Note: the PDK is modified. The flow below ran on IHP SG13G2 with a modified .lib file, in which the cells' delays, pin capacitances and power were randomly rescaled. The results are therefore not those of the original IHP SG13G2. The other PDK files (.lef, .gds, wire RC) are unchanged.

<file path="config.mk">
export PLATFORM = ihp-sg13g2
export DESIGN_NAME = pipe_hazard_ctrl
export DESIGN_NICKNAME = d
export VERILOG_FILES = /design/src/rtl/pipe_hazard_ctrl_pkg.sv /design/src/rtl/pipe_hazard_ctrl_perf_counter.sv /design/src/rtl/pipe_hazard_ctrl.sv
export SDC_FILE = /design/constraint.sdc
export NUM_CORES = 1
export LEC_CHECK = 0
export BUFFER_PORTS_ARGS = -buffer_cell sg13g2_buf_2
export CAP_MARGIN = 20
export CELL_PAD_IN_SITES_DETAIL_PLACEMENT = 2
export CELL_PAD_IN_SITES_GLOBAL_PLACEMENT = 2
export CORE_UTILIZATION = 30
export CTS_BUF_LIST = sg13g2_buf_16
export DETAILED_ROUTE_END_ITERATION = 10
export HOLD_SLACK_MARGIN = 0.03
export LIB_FILES = /design/modified/sg13g2_stdcell_typ_1p20V_25C.lib
export PLACE_DENSITY_LB_ADDON = 0.1
export SYNTH_ARGS = -nofsm -noshare
export SYNTH_HDL_FRONTEND = slang
export SYNTH_SLANG_ARGS = --single-unit
</file>
<file path="constraint.sdc">
create_clock -name clk -period 7.1 [get_ports clk]
set_clock_uncertainty 0.1 [all_clocks]
set_input_delay 1.42 -clock clk [delete_from_list [all_inputs] [get_ports clk]]
set_output_delay 1.42 -clock clk [all_outputs]
set_load 0.005 [all_outputs]
</file>
<file path="src/rtl/pipe_hazard_ctrl_pkg.sv">
// Shared definitions for the pipeline hazard controller.
//   - datapath/PC width and reset PC
//   - DCache-freeze and redirect FSM state encodings (2 bits each)
//   - performance counter width
package pipe_hazard_ctrl_pkg;

  localparam int           WORD_W     = 32;
  localparam logic [31:0]  PC_RST_DEF = 32'h1c00_0000;
  localparam int           PERF_W     = 32;

  typedef enum logic [1:0] {
    D_RUN  = 2'd0,
    D_WAIT = 2'd1
  } d_state_t;

  typedef enum logic [1:0] {
    R_IDLE = 2'd0,
    R_PEND = 2'd1
  } r_state_t;

endpackage

</file>
<file path="src/rtl/pipe_hazard_ctrl_perf_counter.sv">
// Wrapping event counter with asynchronous active-high reset.
// Ports:
//   clk, rst   clock / async reset (count -> 0)
//   i_en       add one at the next clock edge
//   o_count    current count, wraps modulo 2^W
module perf_counter #(
  parameter int W = 32
) (
  input  logic         clk,
  input  logic         rst,
  input  logic         i_en,
  output logic [W-1:0] o_count
);

  logic [W-1:0] r_count;

  always_ff @(posedge clk or posedge rst) begin
    if (rst) r_count <= '0;
    else if (i_en) r_count <= r_count + 1'b1;
  end

  assign o_count = r_count;

endmodule

</file>
<file path="src/rtl/pipe_hazard_ctrl.sv">
// Stall/flush sequencer for the 5-stage pipeline (IF, ID, EX, MEM, WB).
// Arbitrates DCache-miss freeze (highest priority), EX branch redirects
// (immediate, or deferred while the ICache refills) and load-use bubbles.
//
// state   | meaning
// --------+--------------------------------------------------------------
// D_RUN   | no DCache miss outstanding
// D_WAIT  | DCache miss outstanding; pipeline frozen until dcache_ready
// R_IDLE  | no redirect pending
// R_PEND  | redirect latched in r_pend_target, waiting for ICache idle
//
// Ports:
//   clk, rst                       clock / async active-high reset
//   i_icache_busy                  ICache refill, current fetch invalid
//   i_br_redirect, i_br_target     EX mispredict and correct PC
//   i_ld_use_hazard                ID depends on an EX load
//   i_mem_req, i_dcache_ready      MEM request and completion
//   o_pc_stall/redirect/target     PC register control
//   o_*_stall, o_*_flush           pipeline register control
//   o_perf_*                       cycle / dstall / redirect counters
module pipe_hazard_ctrl
  import pipe_hazard_ctrl_pkg::*;
#(
  parameter int               WORD   = WORD_W,
  parameter logic [WORD-1:0]  PC_RST = PC_RST_DEF
) (
  input  logic            clk,
  input  logic            rst,
  input  logic            i_icache_busy,
  input  logic            i_br_redirect,
  input  logic [WORD-1:0] i_br_target,
  input  logic            i_ld_use_hazard,
  input  logic            i_mem_req,
  input  logic            i_dcache_ready,
  output logic            o_pc_stall,
  output logic            o_pc_redirect,
  output logic [WORD-1:0] o_pc_redirect_target,
  output logic            o_if_id_stall,
  output logic            o_id_ex_stall,
  output logic            o_ex_mem_stall,
  output logic            o_if_id_flush,
  output logic            o_id_ex_flush,
  output logic            o_ex_mem_flush,
  output logic            o_mem_wb_flush,
  output logic [WORD-1:0] o_perf_cycles,
  output logic [WORD-1:0] o_perf_dstall,
  output logic [WORD-1:0] o_perf_redirects
);

  d_state_t        r_dstate;
  r_state_t        r_rstate;
  r_state_t        w_rstate_nxt;
  logic [WORD-1:0] r_pend_target;
  logic [WORD-1:0] w_pend_nxt;
  logic            w_freeze;

  // Freeze is combinational so the miss cycle itself is already held.
  always_comb begin
    w_freeze = 1'b0;
    if (!rst) begin
      case (r_dstate)
        D_RUN:   w_freeze = i_mem_req & ~i_dcache_ready;
        D_WAIT:  w_freeze = ~i_dcache_ready;
        default: w_freeze = 1'b0;
      endcase
    end
  end

  always_ff @(posedge clk or posedge rst) begin
    if (rst) begin
      r_dstate <= D_RUN;
    end else begin
      case (r_dstate)
        D_RUN:   if (i_mem_req && !i_dcache_ready) r_dstate <= D_WAIT;
        D_WAIT:  if (i_dcache_ready) r_dstate <= D_RUN;
        default: r_dstate <= D_RUN;
      endcase
    end
  end

  always_comb begin
    o_pc_stall           = 1'b0;
    o_pc_redirect        = 1'b0;
    o_pc_redirect_target = r_pend_target;
    o_if_id_stall        = 1'b0;
    o_id_ex_stall        = 1'b0;
    o_ex_mem_stall       = 1'b0;
    o_if_id_flush        = 1'b0;
    o_id_ex_flush        = 1'b0;
    o_ex_mem_flush       = 1'b0;
    o_mem_wb_flush       = 1'b0;
    w_rstate_nxt         = r_rstate;
    w_pend_nxt           = r_pend_target;
    if (rst) begin
      w_rstate_nxt = R_IDLE;
    end else if (w_freeze) begin
      // WB gets bubbles so a held MEM stage never writes back twice.
      o_pc_stall     = 1'b1;
      o_if_id_stall  = 1'b1;
      o_id_ex_stall  = 1'b1;
      o_ex_mem_stall = 1'b1;
      o_mem_wb_flush = 1'b1;
    end else begin
      case (r_rstate)
        R_IDLE: begin
          if (i_br_redirect) begin
            o_if_id_flush = 1'b1;
            o_id_ex_flush = 1'b1;
            if (i_icache_busy) begin
              o_pc_stall   = 1'b1;
              w_pend_nxt   = i_br_target;
              w_rstate_nxt = R_PEND;
            end else begin
              o_pc_redirect        = 1'b1;
              o_pc_redirect_target = i_br_target;
            end
          end else if (i_ld_use_hazard) begin
            o_pc_stall    = 1'b1;
            o_if_id_stall = 1'b1;
            o_id_ex_flush = 1'b1;
          end else if (i_icache_busy) begin
            o_pc_stall    = 1'b1;
            o_if_id_flush = 1'b1;
          end
        end
        R_PEND: begin
          // Whatever the ICache returns now is wrong-path and is discarded.
          o_if_id_flush = 1'b1;
          if (i_br_redirect) begin
            o_id_ex_flush = 1'b1;
            w_pend_nxt    = i_br_target;
          end
          if (i_icache_busy) begin
            o_pc_stall = 1'b1;
          end else begin
            o_pc_redirect        = 1'b1;
            o_pc_redirect_target = i_br_redirect ? i_br_target : r_pend_target;
            w_rstate_nxt         = R_IDLE;
          end
        end
        default: w_rstate_nxt = R_IDLE;
      endcase
    end
  end

  always_ff @(posedge clk or posedge rst) begin
    if (rst) begin
      r_rstate      <= R_IDLE;
      r_pend_target <= PC_RST;
    end else begin
      r_rstate      <= w_rstate_nxt;
      r_pend_target <= w_pend_nxt;
    end
  end

  perf_counter #(.W(WORD)) u_perf_cycles (
    .clk     (clk),
    .rst     (rst),
    .i_en    (1'b1),
    .o_count (o_perf_cycles)
  );

  perf_counter #(.W(WORD)) u_perf_dstall (
    .clk     (clk),
    .rst     (rst),
    .i_en    (w_freeze),
    .o_count (o_perf_dstall)
  );

  perf_counter #(.W(WORD)) u_perf_redirects (
    .clk     (clk),
    .rst     (rst),
    .i_en    (o_pc_redirect),
    .o_count (o_perf_redirects)
  );

endmodule

</file>
<file path="ihp-sg13g2_excerpts/config.mk">
# From ihp-sg13g2/config.mk (excerpt)
# The design's config.mk overrides what is set with ?=.
export DONT_USE_CELLS += \
sg13g2_lgcp_1 \
sg13g2_sighold \
sg13g2_slgcp_1 \
sg13g2_dfrbp_2
export CORE_MARGIN ?= 17.5
export PLACE_DENSITY ?= 0.65
export MIN_ROUTING_LAYER    ?= Metal2
export MAX_ROUTING_LAYER    ?= Metal5
</file>
<file path="ihp-sg13g2_excerpts/tech.lef">
# From ihp-sg13g2/lef/sg13g2_tech.lef (excerpt)
LAYER Metal2
  TYPE ROUTING ;
  DIRECTION VERTICAL ;
  PITCH 0.48 ;
  WIDTH 0.20 ;
END Metal2
LAYER Metal3
  TYPE ROUTING ;
  DIRECTION HORIZONTAL ;
  PITCH 0.42 ;
  WIDTH 0.20 ;
END Metal3
LAYER Metal4
  TYPE ROUTING ;
  DIRECTION VERTICAL ;
  PITCH 0.48 ;
  WIDTH 0.20 ;
END Metal4
LAYER Metal5
  TYPE ROUTING ;
  DIRECTION HORIZONTAL ;
  PITCH 0.42 ;
  WIDTH 0.20 ;
END Metal5
# From ihp-sg13g2/lef/sg13g2_stdcell.lef (excerpt)
SITE CoreSite
  CLASS CORE ;
  SIZE 0.48 BY 3.78 ;
END CoreSite
</file>
<file path="ihp-sg13g2_excerpts/setRC.tcl">
# From ihp-sg13g2/setRC.tcl (excerpt)
# Resistance in kohm and capacitance in pF, per um of wire. Final timing uses extracted values instead.
set_layer_rc -layer Metal2 -resistance 2.53519E-03 -capacitance 1.69121E-04
set_layer_rc -layer Metal3 -resistance 1.54329E-03 -capacitance 1.82832E-04
set_layer_rc -layer Metal4 -resistance 6.31424E-04 -capacitance 1.66454E-04
set_layer_rc -layer Metal5 -resistance 6.84051E-04 -capacitance 8.57431E-05
set_wire_rc -signal -resistance 2.07259E-03 -capacitance 1.73072E-04
set_wire_rc -clock -resistance 2.48603E-03 -capacitance 1.44812E-04
</file>
<file path="ihp-sg13g2_excerpts/modified/cells.lib">
/* modified .lib: these are not the original PDK's values */
/* Excerpt of the modified library that the flow read. Cells: for some kinds of gate, the type with
   the most total area after synthesis (run 1). It also covers part of the worst setup path after
   layout (run 1). Some of that path's arcs have their delay table, with only the index points near
   the path's slews and loads. Where several tables fit an arc's edges, the slowest sets its delay;
   tables that set no delay on this path are left out. The other tables are samples, cut to their
   first index points. Other cells, attributes and tables are omitted. */
/* /design/modified/sg13g2_stdcell_typ_1p20V_25C.lib (modified) */
library (sg13g2_stdcell_typ_1p20V_25C) {
  delay_model : table_lookup;
  capacitive_load_unit (1,pf);
  leakage_power_unit : "1pW";
  time_unit : "1ns";
  voltage_unit : "1V";
  input_threshold_pct_fall : 50;
  input_threshold_pct_rise : 50;
  nom_voltage : 1.2;
  output_threshold_pct_fall : 50;
  output_threshold_pct_rise : 50;
  slew_lower_threshold_pct_fall : 20;
  slew_lower_threshold_pct_rise : 20;
  slew_upper_threshold_pct_fall : 80;
  slew_upper_threshold_pct_rise : 80;
  power_lut_template (POWER_7x7ds1) {
    variable_1 : input_transition_time;
    variable_2 : total_output_net_capacitance;
  }
  lu_table_template (TIMING_DELAY_7x7ds1) {
    variable_1 : input_net_transition;
    variable_2 : total_output_net_capacitance;
  }
  power_lut_template (passive_POWER_7x1ds1) {
    variable_1 : input_transition_time;
  }
  cell (sg13g2_a21oi_1) {
    area : 9.072;
    cell_leakage_power : 65.2519;
    pin (Y) {
      direction : "output";
      function : "!((A1*A2)+B1)";
      timing () {
        related_pin : "A1";
        timing_sense : negative_unate;
        timing_type : combinational;
        cell_rise (TIMING_DELAY_7x7ds1) {
          index_1 ("0.0186, 0.0966, 0.174");
          index_2 ("0.001, 0.0234, 0.039");
          values ( \
            "0.0436265, 0.166194, 0.249924", \
            "0.0675625, 0.196381, 0.280506", \
            "0.080665, 0.22176, 0.306956" \
          );
        }
      }
    }
    pin (A1) {
      direction : "input";
      capacitance : 0.00319476;
    }
    pin (A2) {
      direction : "input";
      capacitance : 0.00323246;
    }
    pin (B1) {
      direction : "input";
      capacitance : 0.00305099;
    }
  }
  cell (sg13g2_and4_1) {
    area : 14.5152;
    cell_leakage_power : 171.657;
    pin (X) {
      direction : "output";
      function : "(A*B*C*D)";
      timing () {
        related_pin : "A";
        timing_sense : positive_unate;
        timing_type : combinational;
        cell_rise (TIMING_DELAY_7x7ds1) {
          index_1 ("0.0186, 0.0966, 0.174");
          index_2 ("0.001, 0.0234, 0.039");
          values ( \
            "0.0955777, 0.165186, 0.203463", \
            "0.120842, 0.191027, 0.229236", \
            "0.141477, 0.212432, 0.250895" \
          );
        }
      }
    }
    pin (A) {
      direction : "input";
      capacitance : 0.00194321;
    }
    pin (B) {
      direction : "input";
      capacitance : 0.00204655;
    }
    pin (C) {
      direction : "input";
      capacitance : 0.00204278;
    }
    pin (D) {
      direction : "input";
      capacitance : 0.0020493;
    }
  }
  cell (sg13g2_buf_2) {
    area : 9.072;
    cell_leakage_power : 201.515;
    pin (X) {
      direction : "output";
      function : "A";
      timing () {
        related_pin : "A";
        timing_sense : positive_unate;
        timing_type : combinational;
        cell_fall (TIMING_DELAY_7x7ds1) {
          index_1 ("0.0186, 0.0966");
          index_2 ("0.001, 0.0468");
          values ( \
            "0.0293029, 0.0588326", \
            "0.0467178, 0.0768715" \
          );
        }
      }
    }
    pin (A) {
      direction : "input";
      capacitance : 0.00204302;
    }
  }
  cell (sg13g2_dfrbpq_1) {
    area : 48.9888;
    cell_leakage_power : 387.992;
    pin (Q) {
      direction : "output";
      function : "IQ";
      timing () {
        related_pin : "CLK";
        timing_sense : non_unate;
        timing_type : rising_edge;
        cell_rise (TIMING_DELAY_7x7ds1) {
          index_1 ("0.0186, 0.0966");
          index_2 ("0.001, 0.0234, 0.039");
          values ( \
            "0.129739, 0.183891, 0.219844", \
            "0.160923, 0.215553, 0.251601" \
          );
        }
      }
    }
    pin (CLK) {
      direction : "input";
      capacitance : 0.00271429;
      internal_power () {
        rise_power (passive_POWER_7x1ds1) {
          index_1 ("0.0186, 0.0966, 0.174");
          values ( \
            "0.00784323, 0.00756895, 0.0075877" \
          );
        }
      }
    }
    pin (D) {
      direction : "input";
      capacitance : 0.00139123;
    }
    pin (RESET_B) {
      direction : "input";
      capacitance : 0.00498493;
    }
    ff (IQ,IQN) {
      clear : "RESET_B'";
      clocked_on : "CLK";
      next_state : "D";
    }
  }
  cell (sg13g2_inv_1) {
    area : 5.4432;
    cell_leakage_power : 40.322;
    pin (Y) {
      direction : "output";
      function : "!(A)";
      timing () {
        related_pin : "A";
        timing_sense : negative_unate;
        timing_type : combinational;
        cell_rise (TIMING_DELAY_7x7ds1) {
          index_1 ("0.0186, 0.0966");
          index_2 ("0.001, 0.0234");
          values ( \
            "0.0113106, 0.0466933", \
            "0.0219084, 0.0700585" \
          );
        }
      }
    }
    pin (A) {
      direction : "input";
      capacitance : 0.00275275;
    }
  }
  cell (sg13g2_mux2_1) {
    area : 18.144;
    cell_leakage_power : 219.242;
    pin (X) {
      direction : "output";
      function : "(!S*A0)+(S*A1)";
      timing () {
        related_pin : "S";
        timing_sense : negative_unate;
        timing_type : combinational;
        when : "(A0 * !A1)";
        cell_fall (TIMING_DELAY_7x7ds1) {
          index_1 ("0.0966, 0.174");
          index_2 ("0.001, 0.0234");
          values ( \
            "0.151353, 0.209437", \
            "0.170074, 0.228055" \
          );
        }
      }
      internal_power () {
        related_pin : "S";
        rise_power (POWER_7x7ds1) {
          index_1 ("0.0186, 0.0966, 0.174");
          index_2 ("0.001, 0.0234");
          values ( \
            "0.00780602, 0.00813334", \
            "0.00772747, 0.00803819", \
            "0.00770064, 0.00795047" \
          );
        }
      }
    }
    pin (A0) {
      direction : "input";
      capacitance : 0.00325324;
    }
    pin (A1) {
      direction : "input";
      capacitance : 0.00337499;
    }
    pin (S) {
      direction : "input";
      capacitance : 0.00590886;
    }
  }
  cell (sg13g2_nand2_2) {
    area : 10.8864;
    pin (Y) {
      direction : "output";
      function : "!(A*B)";
      timing () {
        related_pin : "B";
        timing_sense : negative_unate;
        timing_type : combinational;
        cell_rise (TIMING_DELAY_7x7ds1) {
          index_1 ("0.0186, 0.0966");
          index_2 ("0.001, 0.0468, 0.078");
          values ( \
            "0.0228898, 0.084002, 0.124419", \
            "0.0453586, 0.124159, 0.16581" \
          );
        }
      }
    }
    pin (A) {
      direction : "input";
      capacitance : 0.00564754;
    }
    pin (B) {
      direction : "input";
      capacitance : 0.00577026;
    }
  }
  cell (sg13g2_nand3_1) {
    area : 9.072;
    cell_leakage_power : 95.0314;
    pin (Y) {
      direction : "output";
      function : "!(A*B*C)";
    }
    pin (A) {
      direction : "input";
      capacitance : 0.00290857;
    }
    pin (B) {
      direction : "input";
      capacitance : 0.00303958;
    }
    pin (C) {
      direction : "input";
      capacitance : 0.00300896;
    }
  }
  cell (sg13g2_nor2_1) {
    area : 7.2576;
    cell_leakage_power : 92.0451;
    pin (Y) {
      direction : "output";
      function : "!(A+B)";
    }
    pin (A) {
      direction : "input";
      capacitance : 0.00261498;
    }
    pin (B) {
      direction : "input";
      capacitance : 0.00251039;
    }
  }
  cell (sg13g2_nor3_1) {
    area : 9.072;
    pin (Y) {
      direction : "output";
      function : "!(A+B+C)";
      timing () {
        related_pin : "C";
        timing_sense : negative_unate;
        timing_type : combinational;
        cell_rise (TIMING_DELAY_7x7ds1) {
          index_1 ("0.0966, 0.174");
          index_2 ("0.039, 0.0648, 0.108");
          values ( \
            "0.20701, 0.317838, 0.503436", \
            "0.221717, 0.332655, 0.517832" \
          );
        }
      }
    }
    pin (A) {
      direction : "input";
      capacitance : 0.00258944;
    }
    pin (B) {
      direction : "input";
      capacitance : 0.00259914;
    }
    pin (C) {
      direction : "input";
      capacitance : 0.00249293;
    }
  }
  cell (sg13g2_o21ai_1) {
    area : 9.072;
    cell_leakage_power : 100.046;
    pin (Y) {
      direction : "output";
      function : "!((A1+A2)*B1)";
      timing () {
        related_pin : "A1";
        timing_sense : negative_unate;
        timing_type : combinational;
        cell_rise (TIMING_DELAY_7x7ds1) {
          index_1 ("0.0186, 0.0966");
          index_2 ("0.001, 0.0234");
          values ( \
            "0.0374312, 0.125231", \
            "0.053395, 0.143378" \
          );
        }
      }
    }
    pin (A1) {
      direction : "input";
      capacitance : 0.00293325;
    }
    pin (A2) {
      direction : "input";
      capacitance : 0.00290632;
    }
    pin (B1) {
      direction : "input";
      capacitance : 0.00279238;
    }
  }
  cell (sg13g2_or2_2) {
    area : 10.8864;
    cell_leakage_power : 173.163;
    pin (X) {
      direction : "output";
      function : "(A+B)";
      timing () {
        related_pin : "B";
        timing_sense : positive_unate;
        timing_type : combinational;
        cell_fall (TIMING_DELAY_7x7ds1) {
          index_1 ("0.0186, 0.0966");
          index_2 ("0.001, 0.0468");
          values ( \
            "0.0902393, 0.152299", \
            "0.117362, 0.179614" \
          );
        }
      }
    }
    pin (A) {
      direction : "input";
      capacitance : 0.00292275;
    }
    pin (B) {
      direction : "input";
      capacitance : 0.00271752;
    }
  }
  cell (sg13g2_tielo) {
    area : 7.2576;
    cell_leakage_power : 43.386;
    pin (L_LO) {
      direction : "output";
      function : "0";
    }
  }
  cell (sg13g2_xnor2_1) {
    area : 14.5152;
    cell_leakage_power : 181.133;
    pin (Y) {
      direction : "output";
      function : "!(A^B)";
      timing () {
        related_pin : "A";
        timing_sense : non_unate;
        timing_type : combinational;
        cell_rise (TIMING_DELAY_7x7ds1) {
          index_1 ("0.0186, 0.0966, 0.174");
          index_2 ("0.001, 0.0234, 0.039");
          values ( \
            "0.0511323, 0.17523, 0.259766", \
            "0.0770215, 0.205468, 0.290346", \
            "0.0931044, 0.231585, 0.317196" \
          );
        }
      }
      internal_power () {
        related_pin : "B";
        rise_power (POWER_7x7ds1) {
          index_1 ("0.0186, 0.0966, 0.174");
          index_2 ("0.001, 0.0234");
          values ( \
            "0.00676146, 0.00673336", \
            "0.00647485, 0.00660885", \
            "0.00647959, 0.0066207" \
          );
        }
      }
    }
    pin (A) {
      direction : "input";
      capacitance : 0.00494718;
    }
    pin (B) {
      direction : "input";
      capacitance : 0.00447771;
    }
  }
}
</file>
# results with the modified .lib
; ---- Word-level counts from Yosys, hierarchy flattened
; Index checks and enable logic that the tools add are counted.
[totals]
register_bits = 132
latch_bits = 0
ram_bits = 0
romBits = 0
wordCells = 80
mem_count = 0
[op_classes]
addsub = 3
mul = 0
div_mod_pow = 0
magnitude_cmp = 0
n_eq_ne = 10
n_shift = 0
mux = 49
bitwise = 4
n_reduce_logical = 8
[ops]
columns = cell, count
row1 = 32-bit 2-to-1 mux, 8
row2 = 32-bit one-hot mux with 2 select lines, 2
row3 = "32-bit by 1-bit adder with 32-bit output, second input constant", 3
row4 = 1-bit 2-to-1 mux, 25
row5 = 2-bit 2-to-1 mux, 7
row6 = "2-bit != test, second input constant", 5
row7 = 1-bit one-hot mux with 2 select lines, 5
row8 = "3-bit != test, second input constant", 3
row9 = 2-bit one-hot mux with 2 select lines, 2
row10 = 5-bit AND reduction, 1
row11 = "2-bit by 1-bit equality test with 1-bit output, second input constant", 2
row12 = 2-bit zero test, 2
row13 = 4-bit AND reduction, 1
row14 = 1-bit inverter, 3
row15 = 2-bit AND reduction, 1
row16 = 2-bit nonzero test, 1
row17 = 1-bit AND, 1
row18 = 1-bit logical AND, 1
row19 = 1-bit zero test, 1

; ---- Longest topological paths before layout
; Gate-level depths: netlist (run 1).
[depth]
word_depth = 6
depth_mapped = 9
ltp_nobuf = 6

; ---- By module
; A second synthesis (run 1) with hierarchy kept.
[hier_totals]
cells_unflattened = 493
area_unflattened_um2 = 11113.2
[by_module_without_submodules]
columns = mod, n_inst, cells_per_inst, area_per_inst_um2, seq_area_each_um2
row1 = perf_counter (u_perf_cycles ...), 2, 121, 2594.6, 1567.6
row2 = pipe_hazard_ctrl, 1, 139, 3422.0, 1665.6
row3 = perf_counter (u_perf_redirects), 1, 112, 2502.1, 1567.6

; ---- Least setup slack after synthesis (run 1)
; No wires, ideal clock.
[synth_timing]
kind = input -> output
startpoint = input rst
endpoint = output o_pc_redirect_target[18]
t_arrival_ps = 3080
required_time_ps = 5580
slack_ps = 2500
stages = 7
path_cell_list = buf_4 > inv_1 > nand2_1 > nor3_1 > buf_2 > buf_4 > mux2_1
[synth_between]
elab_chain_len = 3
[synth_rtl]
columns = item, line_no
row1 = "start, declared", pipe_hazard_ctrl.sv:28  ; input logic rst,
row2 = 1-bit 2-to-1 mux, pipe_hazard_ctrl.sv:60  ; if (!rst) begin
row3 = 32-bit 2-to-1 mux, pipe_hazard_ctrl.sv:96  ; end else if (w_freeze) begin
row4 = 32-bit 2-to-1 mux *, pipe_hazard_ctrl.sv:94  ; if (rst) begin
row5 = "end, declared", pipe_hazard_ctrl.sv:37  ; output logic [WORD-1:0] o_pc_redirect_target,
; Every way passes the cells marked *; elsewhere a longest branch is shown, timed or not.

; ---- Worst setup path in the final report (run 1)
[layout_timing]
startpoint = input i_mem_req
endpoint = output o_pc_redirect_target[14]
[layout_between]
elab_chain_len = 5
[layout_rtl]
columns = item, line_no
row1 = "start, declared", pipe_hazard_ctrl.sv:33  ; input logic i_mem_req,
row2 = 1-bit AND, pipe_hazard_ctrl.sv:62  ; D_RUN: w_freeze = i_mem_req & ~i_dcache_ready;
row3 = 1-bit one-hot mux with 2 select lines, pipe_hazard_ctrl.sv:61  ; case (r_dstate)
row4 = 1-bit 2-to-1 mux, pipe_hazard_ctrl.sv:60
row5 = 32-bit 2-to-1 mux, pipe_hazard_ctrl.sv:96
row6 = 32-bit 2-to-1 mux, pipe_hazard_ctrl.sv:94
; Every way passes these cells.

; ---- Cells and area after synthesis (run 1), for the excerpt's cell types
[synth_cells_by_type]
columns = cell_type, count, total_area_um2
row1 = dfrbpq_1, 130, 6368.5
row2 = mux2_1, 61, 1106.8
row3 = xnor2_1, 72, 1045.1
row4 = nand3_1, 33, 299.4
row5 = nor2_1, 24, 174.2
row6 = buf_2, 13, 117.9
row7 = and4_1, 8, 116.1
row8 = inv_1, 21, 114.3
row9 = nor3_1, 11, 99.8
row10 = a21oi_1, 5, 45.4
row11 = o21ai_1, 2, 18.1
row12 = nand2_2, 1, 10.9
row13 = or2_2, 1, 10.9
row14 = tielo, 1, 7.3
row15 = types not in the excerpt (18), 132, 1469.7
row16 = all cells, 515, 11004.3

; ---- Slew, load and delay along the final worst setup path (run 1)
; Loads are pin plus wire capacitance. Wire resistance can move a delay away from a plain table lookup.
[layout_launch]
kind = input -> output
input_arrival_ns = 1.4200
[layout_arcs]
columns = cell_type, arc, edges, wire_delay_in_ns, input_transition_ns, output_load_pF, cell_delay_ns
row1 = buf_2, A to X, fall to fall, 0.0001, 0.0002, 0.0085, 0.0300
row2 = or2_2, B to X, fall to fall, 0.0001, 0.0121, 0.0104, 0.1006
row3 = nand2_2, B to Y, fall to rise, 0.0001, 0.0338, 0.0359, 0.0761
row4 = nand2_1, B to Y, rise to fall, 0.0007, 0.0795, 0.0175, 0.1206
row5 = nor3_1, C to Y, fall to rise, 0.0001, 0.1043, 0.0443, 0.2308
row6 = buf_1, A to X, rise to rise, 0.0003, 0.2793, 0.0623, 0.1432
row7 = buf_1, A to X, rise to rise, 0.0009, 0.1240, 0.0303, 0.0845
row8 = buf_1, A to X, rise to rise, 0.0002, 0.0622, 0.0452, 0.0934
row9 = buf_1, A to X, rise to rise, 0.0004, 0.0907, 0.0576, 0.1156
row10 = mux2_1, S to X, rise to fall, 0.0012, 0.1147, 0.0042, 0.1639
row11 = buf_2, A to X, fall to fall, 0.0000, 0.0332, 0.0095, 0.0380
[layout_path_end]
t_arrival_ns = 2.6208
required_time_ns = 5.5800
slack_ns = 2.9592

# results with the modified .lib
==> results by group, run 1 <==
Clocking
  • Clock-pin transition on the worst setup and hold timing paths: 0.01 ns
  • CTS Buf Count: 49
  • H-tree lvl count: 5
  • Worst-skew pair later-pin latency: roughly 0.11 ns
  • Clk buf depth: 3
  • # hold bufs at CTS: 0
  • Root Driver: buf_16
  • Cts repair resizes: 0
  • CTS tree: done
  • Setup Fix Bufs, Post-CTS: 0
  • Sink Count: 130

Pwr
  • Worst VDD drop: 0.00147 V
  • P_leak: 1130 nW
  • PwrDens: between 100 and 150 mW/mm^2

GRT
  • Largest net degree at the start of global routing: 17
  • Vias in the first global route: ~5,000
  • Remaining Overflow, GRT: 0
  • Global-route usage over all layers: 0.0646
  • Initial antenna violation count: 0
  • First-pass GRT wire length: 37,900 um

Placed design
  • Placer Congestion: 0.550
  • PortBufs: 174
  • Cell total after placement: 683
  • HPWL Detailed: about 19,000 um

Routing
  • DR pass1 iterations: 4
  • Via density: 5.91
  • DR vias: 4,339
  • DR WL Metal3: 11,400 um
  • Iteration-0 DRC Markers: 158
  • Detailed Route WL: 24,500 um
  • Routed WL per cell: 33.4 um
  • Wire length on Metal2: 13,000 um
  • DRT antenna net count: 0
  • Metal4 WL post-DR: between 90 and 100 um
  • DRC viols: 0

Worst setup path
  • Most used cell, CP: buf_1
  • Worst setup SP type: input pin
  • CP Capture Type: output port
  • Critical path's slowest cell: nor3_1
  • Critical path arrival: 2.62 ns
  • Crit Path Category: in2out
  • Cell chain of the critical path: buf_2 > or2_2 > nand2_2 > nand2_1 > nor3_1 > buf_1 > buf_1 > buf_1 > buf_1 > mux2_1 > buf_2
  • Slowest cell delay on critical path: roughly 0.23 ns
  • Crit path max fanout: 8
  • Crit path buf inv count: 6
  • Data required, critical path: 5.58 ns
  • Crit-path leading delay family: simple AND/OR/NAND/NOR gates

Timing
  • Final hold vios: 0
  • Post-route setup TNS: 0 ns
  • Slew @ Worst Pin: 0.515 ns
  • Fmax achieved: around 0.24 GHz
  • Period utilization: 0.583
  • Fin. max-slew vios: 0
  • RSZ-0062 raised after global routing: no
  • Max-fanout violation count: 1
  • Final setup fails: 0
  • Rel. slew slack: 0.795
  • Final min period: just over 4 ns

Synth
  • Seq/Total Area, Yosys: 0.579
  • Post-synth cell types: 32
  • Synth Cell Area: 0.0110 mm^2
  • Simple logic cell fraction of the synthesized area: 0.136
  • Count leader, synth: dfrbpq_1
  • Synth area leader: dfrbpq_1
  • Post-synth top cells: dfrbpq_1, xnor2_1, mux2_1
  • Xor and xnor area share after synthesis: 0.125
  • Post-synthesis register bit count: 130
  • Cells after Synth: 515
  • Synth top area cells: dfrbpq_1, mux2_1, xnor2_1
  • Avg Cell Area, Syn: approximately 21 um^2
  • Multiplexer area fraction after synthesis: 0.101
  • Largest family of logic cells by synthesized area: simple AND/OR/NAND/NOR gates
  • Compound-Gate Fraction of Synth Area: 0.00956
  • Yosys warns: 1
  • Ys flop type: dfrbpq_1
  • Top cell type's share of synthesized area: 0.579
  • Syn nets: between 500 and 600

Floorplanning
  • I/O pins: 176
  • Die H: 227 um
  • Die Span X: approximately 230 um
  • Die area: 0.0513 mm^2
  • Site row count: 50
  • Starting Density: 0.305
  • N_taps: 0
  • Area of the core: 0.0361 mm^2

Cells and area
  • Diodes inserted: 0
  • Core Util, Final: 0.405
  • Area delta synth->final: 32.8%
  • Final Net Count: between 700 and 800
  • Layout cell share with drive strength beyond 1: 0.311
  • Post-Layout Cell Count: ~730

Run status
  • Status: complete, but fails checks
  • Failing checks: fanout limit

Flow run
  • Max_cap viols: 0

Hold path
  • Worst hold-check path type: reg2reg
[power breakdown]
part,internal (mW),switching [mW],total (mW)
sequential,0.767,0.0382,0.805
combinational,0.0705,0.0648,0.135
clock,0.622,0.290,0.912
total,1.46,0.393,1.85
[flip-flops by register name, summed over array words and instances, names as in the netlist]
register,cells
r_rstate,1
u_perf_redirects.o_count,32
u_perf_cycles.o_count,32
r_pend_target,32
u_perf_dstall.o_count,32
r_dstate,1
[layout by cell type (no fill, tap or decap), drive strengths merged, types with 2 or more instances in the layout]
cell and count:
buf 255, nor2 24, nand3 33, nand4 20
a221oi 2, a21oi 5, and3 8, mux2 61
or2 2, xor2 23, dfrbpq 130, nor4 4
nor3 12, nand2b 3, inv 23, nand2 34
and2 9, xnor2 72, and4 8, o21ai 2
[worst paths after layout]
kind                                           startpoint                            to  slack (ns)  cells past startpoint
worst max-delay path                            i_mem_req      o_pc_redirect_target[14]        2.96                     11
worst min-delay path            u_perf_cycles.o_count[31]     u_perf_cycles.o_count[31]        0.12                      1
worst max register to register                r_dstate[0]  u_perf_redirects.o_count[30]        5.64                      6
worst min register to register  u_perf_cycles.o_count[31]     u_perf_cycles.o_count[31]        0.12                      1
max in group asynchronous                             rst      u_perf_dstall.o_count[5]        4.90                      8
min in group asynchronous                             rst              r_pend_target[0]        1.48                      3
[logic make-up after synthesis]
family	after synthesis
AO/OA/AOI/OAI	10
XOR/XNOR	95
buffers and inverters	59
flip-flops	130
multiplexers	61
other	1
AND/OR/NAND/NOR	159
[per-stage QoR]
| step | power, mW | hold WS (ns) | worst slack (ns) | area, um^2 |
|---|---|---|---|---|
| 2_1_floorplan | 0.868 | 0.119 | 2.50 | 11000 |
| 3_5_place_dp | 0.947 | 0.122 | 2.93 | 12400 |
| 6_report | 1.85 | 0.124 | 2.96 | 14600 |
| 5_1_grt | 1.93 | 0.142 | 2.84 | 14600 |
| 4_1_cts | 1.87 | 0.127 | 2.92 | 14600 |
| 3_3_place_gp | 0.945 | 0.122 | 3.02 | 12400 |
[worst register-to-register path, stage delays in order, from the launching register on]
cell      delay, ns
dfrbpq_1       0.14
or2_2          0.11
a221oi_1       0.42
and4_1         0.28
buf_1          0.08
nand4_1        0.12
xnor2_1        0.10
[metal layers]
metal / part of all wire / vias to the layer above / track usage
Metal5: 0 / - / 0
Metal4: 0.0038 / 0 / 0
Metal3: 0.46 / 18 / 0.106
Metal1: - / 2268 / -
Metal2: 0.53 / 2053 / 0.157
[cell type report]
cell class	instances	area (um^2)
clock buffer	49	2220
clock inverter	2	10.9
fill	2271	21500
inverter	21	114
multi-input combinational	325	4080
sequential	130	6370
tie	1	7.26
timing repair buffer	206	1810
Note: power is estimated with default switching activity, not from simulation.
==> run 2: changes to the inputs <==
--- a/config.mk
+++ b/config.mk
@@ -5,6 +5,7 @@
 export SDC_FILE = /design/constraint.sdc
 export NUM_CORES = 1
 export LEC_CHECK = 0
+export ABC_AREA = 1
 export BUFFER_PORTS_ARGS = -buffer_cell sg13g2_buf_2
 export CAP_MARGIN = 20
 export CELL_PAD_IN_SITES_DETAIL_PLACEMENT = 2
==> constraint.sdc (replaced) <==
create_clock -name clk -period 3.86 [get_ports clk]
set_clock_uncertainty 0.1 [all_clocks]
set_input_delay 0.772 -clock clk [delete_from_list [all_inputs] [get_ports clk]]
set_output_delay 0.772 -clock clk [all_outputs]
set_load 0.005 [all_outputs]
# results with the modified .lib
==> run 2 against run 1 <==
  * The run still ends with fanout limit unresolved
  * Routed wire length grew 23%
  * Cell count grew 60%
  * Die area grew 13%
  * Register-to-register slack lost 3.2 ns
  * Sequential cell count is the same
  * Worst setup slack lost 1.5 ns
  * Count of clock-buffer cells in the layout is the same
  * Critical endpoint is now o_pc_redirect_target[25]
  * Largest power group unchanged
  * Highest routed layer unchanged
==> results by group, run 2 <==
Run status
  • Status: complete, but fails checks
  • Failing checks: fanout limit

Worst setup path
  • Most used cell, CP: buf_1
  • Worst setup SP type: input pin
  • CP Capture Type: output port
  • Critical path's slowest cell: a21oi_1
  • Critical path arrival: 1.56 ns (-1.06 ns)
  • Cell chain of the critical path: buf_2 > inv_1 > a21oi_1 > nor2_1 > inv_1 > nor2_1 > buf_1 > buf_1 > buf_1 > buf_1 > buf_1 > nor2_1 > a21oi_1 > buf_2
  • Data required, critical path: 2.99 ns (-2.59 ns)
  • Crit path max fanout: 8 (unchanged)
  • Crit path buf inv count: 9 (+3)
  • Crit-path leading delay family: buffers and inverters
  • Crit Path Category: in2out
  • Slowest cell delay on critical path: 0.12 ns (-0.11 ns)

Routing
  • Iteration-0 DRC Markers: 177 (+12%)
  • Via density: 5.22 (-12%)
  • DRT antenna net count: 0 (unchanged)
  • DR pass1 iterations: 4 (unchanged)
  • DR WL Metal3: 13,300 um (+17%)
  • Detailed Route WL: 30,200 um (+23%)
  • DRC viols: 0 (unchanged)
  • Routed WL per cell: 25.6 um (-23%)
  • Metal4 WL post-DR: 13 um (-86%)
  • DR vias: 6,143 (+42%)
  • Wire length on Metal2: 16,800 um (+29%)

Timing
  • Final setup fails: 0 (unchanged)
  • Post-route setup TNS: 0 ns (unchanged)
  • Period utilization: 0.630
  • Fmax achieved: 0.411 GHz
  • Fin. max-slew vios: 0 (unchanged)
  • Final hold vios: 0 (unchanged)
  • RSZ-0062 raised after global routing: no
  • Max-fanout violation count: 1 (unchanged)
  • Slew @ Worst Pin: 0.195 ns (-0.320 ns)
  • Final min period: 2.43 ns
  • Rel. slew slack: 0.922 (+0.127)
  • Fin worst setup slack: 1.43 ns (-1.53 ns)

Synth
  • Post-synthesis register bit count: 130 (unchanged)
  • Cells after Synth: 924 (+79%)
  • Seq/Total Area, Yosys: 0.502 (-0.0767)
  • Synth top area cells: dfrbpq_1, nor2_1, inv_1
  • Synth Cell Area: 0.0127 mm^2 (+15%)
  • Post-synth top cells: nor2_1, inv_1, dfrbpq_1
  • Top cell type's share of synthesized area: 0.502 (-0.0767)
  • Synth area leader: dfrbpq_1
  • Count leader, synth: nor2_1
  • Avg Cell Area, Syn: 13.7 um^2 (-36%)
  • Post-synth cell types: 19 (-41%)
  • Yosys warns: 1 (unchanged)
  • Ys flop type: dfrbpq_1
  • Syn nets: 963 (+74%)

Cells and area
  • Commonest non-fill, non-tap cell in the layout: nor2_1
  • Diodes inserted: 0 (unchanged)
  • Layout cell share with drive strength beyond 1: 0.216 (-0.0948)
  • Area delta synth->final: 31.7%
  • Most frequent cells in the layout: nor2_1, inv_1, buf_2
  • Final Net Count: 1,216 (+57%)

Floorplanning
  • Die area: 0.0579 mm^2 (+13%)
  • N_taps: 0 (unchanged)
  • I/O pins: 176 (unchanged)
  • Die Span X: 241 um (+6.2%)
  • Starting Density: 0.303 (-0.00158)
  • Die H: 241 um (+6.2%)
  • Site row count: 54 (+8.0%)
  • Area of the core: 0.0418 mm^2 (+16%)

GRT
  • Initial antenna violation count: 0 (unchanged)
  • Largest net degree at the start of global routing: 17 (unchanged)
  • First-pass GRT wire length: 47,400 um (+25%)
  • Remaining Overflow, GRT: 0 (unchanged)
  • Global-route usage over all layers: 0.0703 (+0.00570)
  • Vias in the first global route: 7,042 (+41%)

Clocking
  • Clock-pin transition on the worst setup and hold timing paths: 0.01 ns (about the same)
  • Setup Fix Bufs, Post-CTS: 0 (unchanged)
  • Cts repair resizes: 0 (unchanged)
  • Worst-skew pair later-pin latency: 0.12 ns (about the same)
  • CTS Buf Count: 49 (unchanged)
  • CTS tree: done
  • Sink Count: 130 (unchanged)
  • H-tree lvl count: 5 (unchanged)
  • Clk buf depth: 3 (unchanged)
  • # hold bufs at CTS: 0 (unchanged)
  • Root Driver: buf_16

Placed design
  • Placer Congestion: 0.520 (-5.5%)
  • PortBufs: 174 (unchanged)
  • DP Worst Slack: 1.38 ns (-1.55 ns)
  • HPWL Detailed: 24,100 um (+27%)

Pwr
  • P_leak: 1270 nW (+12%)
  • Worst VDD drop: 0.00242 V (+65%)
  • PwrDens: 216 mW/mm^2 (+71%)

Hold path
  • Worst hold-check path type: reg2reg

Flow run
  • Max_cap viols: 0 (unchanged)
## run 2: through the flow
stage | util | power [mW] | hold WS [ns] | instance area (um^2) | instances
finish | 0.399 | 3.61 | 0.111 | 16700 | 1177
floorplan | - | 1.73 | 0.0991 | 12700 | 924
detailed placement | 0.346 | 1.93 | 0.112 | 14500 | 1126
global route | 0.399 | 3.81 | 0.123 | 16700 | 1177
CTS | 0.399 | 3.67 | 0.115 | 16700 | 1177
global placement | 0.346 | 1.92 | 0.107 | 14500 | 1126
## run 2: kinds of logic (layout without fill, tap and decap cells)
family          Yosys count  count (layout)  synth area share
compound gates          140             140             0.100
xor+xnor                 35              35            0.0401
buf+inv                 243             496             0.111
flops                   130             130             0.502
other cells               1               1          0.000572
simple gates            375             375             0.246
## run 2: worst paths after layout
check / from / to / slack (ns) / cells after the start
worst max-delay path: i_mem_req / o_pc_redirect_target[25] / 1.43 / 14
worst min-delay path: u_perf_cycles.o_count[20] / u_perf_cycles.o_count[20] / 0.11 / 2
worst max register to register: r_dstate[0] / u_perf_redirects.o_count[31] / 2.42 / 22
worst min register to register: u_perf_cycles.o_count[20] / u_perf_cycles.o_count[20] / 0.11 / 2
max in group asynchronous: rst / r_pend_target[17] / 2.48 / 6
min in group asynchronous: rst / u_perf_dstall.o_count[11] / 0.75 / 2
## run 2: power breakdown
| part | switching (mW) | internal (mW) |
|---|---|---|
| clock | 0.552 | 1.14 |
| sequential | 0.0632 | 1.44 |
| combinational | 0.262 | 0.145 |
| total | 0.877 | 2.73 |
## run 2: area by class of cell
type | instances | area (um^2)
fillers | 2895 | 25100
flip-flops and latches | 130 | 6370
multi-input cells | 550 | 4900
clock buffers | 49 | 2220
repair buffers | 239 | 2050
inverters | 206 | 1140
clock inverters | 2 | 10.9
tie cells | 1 | 7.26
## run 2: metal layers
| metal | vias to the layer above | GRT usage | share of wire |
|---|---|---|---|
| Metal1 | 3441 | - | - |
| Metal2 | 2700 | 0.177 | 0.56 |
| Metal3 | 2 | 0.111 | 0.44 |
| Metal4 | 0 | 0 | 0.00043 |
| Metal5 | - | 0 | 0 |
## run 2: worst reg2reg max path, stage by stage, from the launching register on
cell      delay, ns
dfrbpq_1       0.13
inv_1          0.02
a21oi_1        0.12
nor2_1         0.04
inv_1          0.03
nor2_1         0.11
buf_1          0.09
inv_1          0.02
nor2_1         0.09
inv_1          0.06
nor2b_1        0.03
inv_1          0.02
nor4_2         0.09
inv_1          0.04
nor4_2         0.07
inv_1          0.04
nor4_2         0.07
inv_1          0.04
nor3_2         0.06
inv_1          0.02
nor3_1         0.04
nor2_1         0.02
inv_1          0.01
==> run 3: changes to the inputs <==
--- a/config.mk
+++ b/config.mk
@@ -5,7 +5,7 @@
 export SDC_FILE = /design/constraint.sdc
 export NUM_CORES = 1
 export LEC_CHECK = 0
-export ABC_AREA = 1
+export ABC_AREA = 0
 export BUFFER_PORTS_ARGS = -buffer_cell sg13g2_buf_2
 export CAP_MARGIN = 20
 export CELL_PAD_IN_SITES_DETAIL_PLACEMENT = 2
==> constraint.sdc (replaced) <==
create_clock -name clk -period 2.22 [get_ports clk]
set_clock_uncertainty 0.1 [all_clocks]
set_input_delay 0.444 -clock clk [delete_from_list [all_inputs] [get_ports clk]]
set_output_delay 0.444 -clock clk [all_outputs]
set_load 0.005 [all_outputs]
# results with the modified .lib
==> run 3 against run 2 <==
  * The run still ends with fanout limit unresolved
  * Combinational power is 6.6% higher
  * Non-clock buffer count is 26 lower
  * Via count is 30% lower
  * Count of clock-buffer cells in the layout stayed put
  * Routed wire length is 20% lower
  * Total power is 64% higher
  * Sequential share of layout area is 5.3 points higher
  * Clock power is 71% higher
  * Critical path type unchanged
  * Cell count is 37% lower
==> results by group, run 3 (synthesized netlist as in run 1, its figures left out) <==
Worst setup path
  • Crit path buf inv count: 3 (-6)
  • Crit-path leading delay family: simple AND/OR/NAND/NOR gates
  • Crit path max fanout: 8 (unchanged)
  • Slowest cell delay on critical path: 0.18 ns (+0.06 ns)
  • Crit Path Category: in2out
  • Critical path arrival: 1.29 ns (-0.27 ns)
  • Setup crit start: i_mem_req
  • Data required, critical path: 1.68 ns (-1.31 ns)
  • Cell chain of the critical path: buf_2 > or2_2 > nand2_2 > nand2_1 > nor3_1 > buf_1 > mux2_1 > buf_2
  • Critical register-to-register path startpoint: u_perf_cycles.o_count[0]
  • Worst setup SP type: input pin
  • Critical path's slowest cell: nor3_1
  • CP Capture Type: output port
  • Most used cell, CP: buf_2

Timing
  • Fin. max-slew vios: 0 (unchanged)
  • Post-route setup TNS: 0 ns (unchanged)
  • Fmax achieved: 0.547 GHz
  • Final setup fails: 0 (unchanged)
  • Slew @ Worst Pin: 0.259 ns (+0.0637 ns)
  • Max-fanout violation count: 1 (unchanged)
  • Final min period: 1.83 ns
  • RSZ-0062 raised after global routing: no
  • Period utilization: 0.824
  • Final hold vios: 0 (unchanged)
  • Rel. slew slack: 0.897 (-0.0254)

Clocking
  • Sink Count: 130 (unchanged)
  • # hold bufs at CTS: 0 (unchanged)
  • Clk buf depth: 3 (unchanged)
  • Setup Fix Bufs, Post-CTS: 0 (unchanged)
  • Clock-pin transition on the worst setup and hold timing paths: 0.01 ns (about the same)
  • Root Driver: buf_16
  • CTS tree: done
  • CTS Buf Count: 49 (unchanged)
  • Worst-skew pair later-pin latency: 0.11 ns (about the same)
  • Cts repair resizes: 0 (unchanged)
  • H-tree lvl count: 5 (unchanged)

Cells and area
  • Final Cell Area: 0.0147 mm^2 (-12%)
  • Commonest non-fill, non-tap cell in the layout: buf_2
  • Diodes inserted: 0 (unchanged)
  • Most frequent cells in the layout: buf_2, dfrbpq_1, xnor2_1
  • Fillers: 2,280 (-21%)
  • Layout cell share with drive strength beyond 1: 0.309 (+0.0932)
  • Final Net Count: 780 (-36%)
  • Core Util, Final: 0.406 (+0.00711)
  • Area delta synth->final: 33.3%
  • Reg area: 0.00637 mm^2 (unchanged)
  • Area of the multi-input gates: 0.00408 mm^2 (-17%)

GRT
  • Initial antenna violation count: 0 (unchanged)
  • Largest net degree at the start of global routing: 17 (unchanged)
  • First-pass GRT wire length: 37,200 um (-22%)
  • Global-route usage over all layers: 0.0637 (-0.00662)
  • Remaining Overflow, GRT: 0 (unchanged)
  • Vias in the first global route: 4,956 (-30%)

Floorplanning
  • Die area: 0.0513 mm^2 (-11%)
  • Area of the core: 0.0361 mm^2 (-14%)
  • I/O pins: 176 (unchanged)
  • Starting Density: 0.305 (+0.00158)
  • N_taps: 0 (unchanged)
  • Die H: 227 um (-5.9%)
  • Site row count: 50 (-7.4%)
  • Die Span X: 227 um (-5.9%)

Routing
  • Metal4 WL post-DR: 14 um (+7.7%)
  • Routed WL per cell: 32.6 um (+27%)
  • Detailed Route WL: 24,200 um (-20%)
  • DRC viols: 0 (unchanged)
  • Via density: 5.78 (+11%)
  • Wire length on Metal2: 13,000 um (-23%)
  • Iteration-0 DRC Markers: 168 (-5.1%)
  • DR vias: 4,282 (-30%)
  • DR pass1 iterations: 4 (unchanged)
  • DRT antenna net count: 0 (unchanged)
  • DR WL Metal3: 11,200 um (-16%)

Run status
  • Status: complete, but fails checks
  • Failing checks: fanout limit

Pwr
  • P_leak: 1130 nW (-11%)
  • Worst VDD drop: 0.00971 V (+300%)
  • PwrDens: 403 mW/mm^2 (+86%)

Hold path
  • Worst hold-check path type: reg2reg
  • Hold_sp: u_perf_cycles.o_count[31]

Placed design
  • Placer Congestion: 0.577 (+11%)
  • Area after DPL: 0.0124 mm^2 (-14%)
  • HPWL Detailed: 18,900 um (-21%)
  • PortBufs: 174 (unchanged)

Flow run
  • Max_cap viols: 0 (unchanged)
run 3: layer usage:
layer   vias to the layer above  global-route usage  part of all wire
Metal5                        -                   0                 0
Metal1                     2287                   -                 -
Metal3                        6               0.106              0.46
Metal4                        0                   0           0.00058
Metal2                     1989               0.154              0.54
run 3: power breakdown:
group / internal [mW] / switching [mW]
Clock: 1.99 / 0.912
Sequential: 2.45 / 0.120
Combinational: 0.226 / 0.207
run 3: stage by stage:
step                      total power, mW  worst slack [ns]  hold slack (ns)  instances
after global placement               3.02             0.362            0.122        690
after CTS                            6.00             0.333            0.127        741
final                                5.91             0.391            0.122        741
after floorplan                      2.77             0.148            0.119        515
after detailed placement             3.03             0.333            0.123        690
after global routing                 6.17             0.258            0.138        741
run 3: worst paths after layout:
kind                                             endpoint  slack [ns]  cells after the start
worst max-delay path             o_pc_redirect_target[17]        0.39                      8
worst min-delay path            u_perf_cycles.o_count[31]        0.12                      1
worst max register to register  u_perf_cycles.o_count[27]        0.93                      6
worst min register to register  u_perf_cycles.o_count[31]        0.12                      1
max in group asynchronous               r_pend_target[16]        1.09                      7
min in group asynchronous               r_pend_target[28]        0.48                      3
run 3: final cells by class:
cell class              count  share of cell area
tie cells                   1            0.000495
inverters                  21             0.00792
repair buffers            213               0.127
flip-flops and latches    130               0.434
clock inverters             2            0.000742
clock buffers              49               0.152
multi-input cells         325               0.278
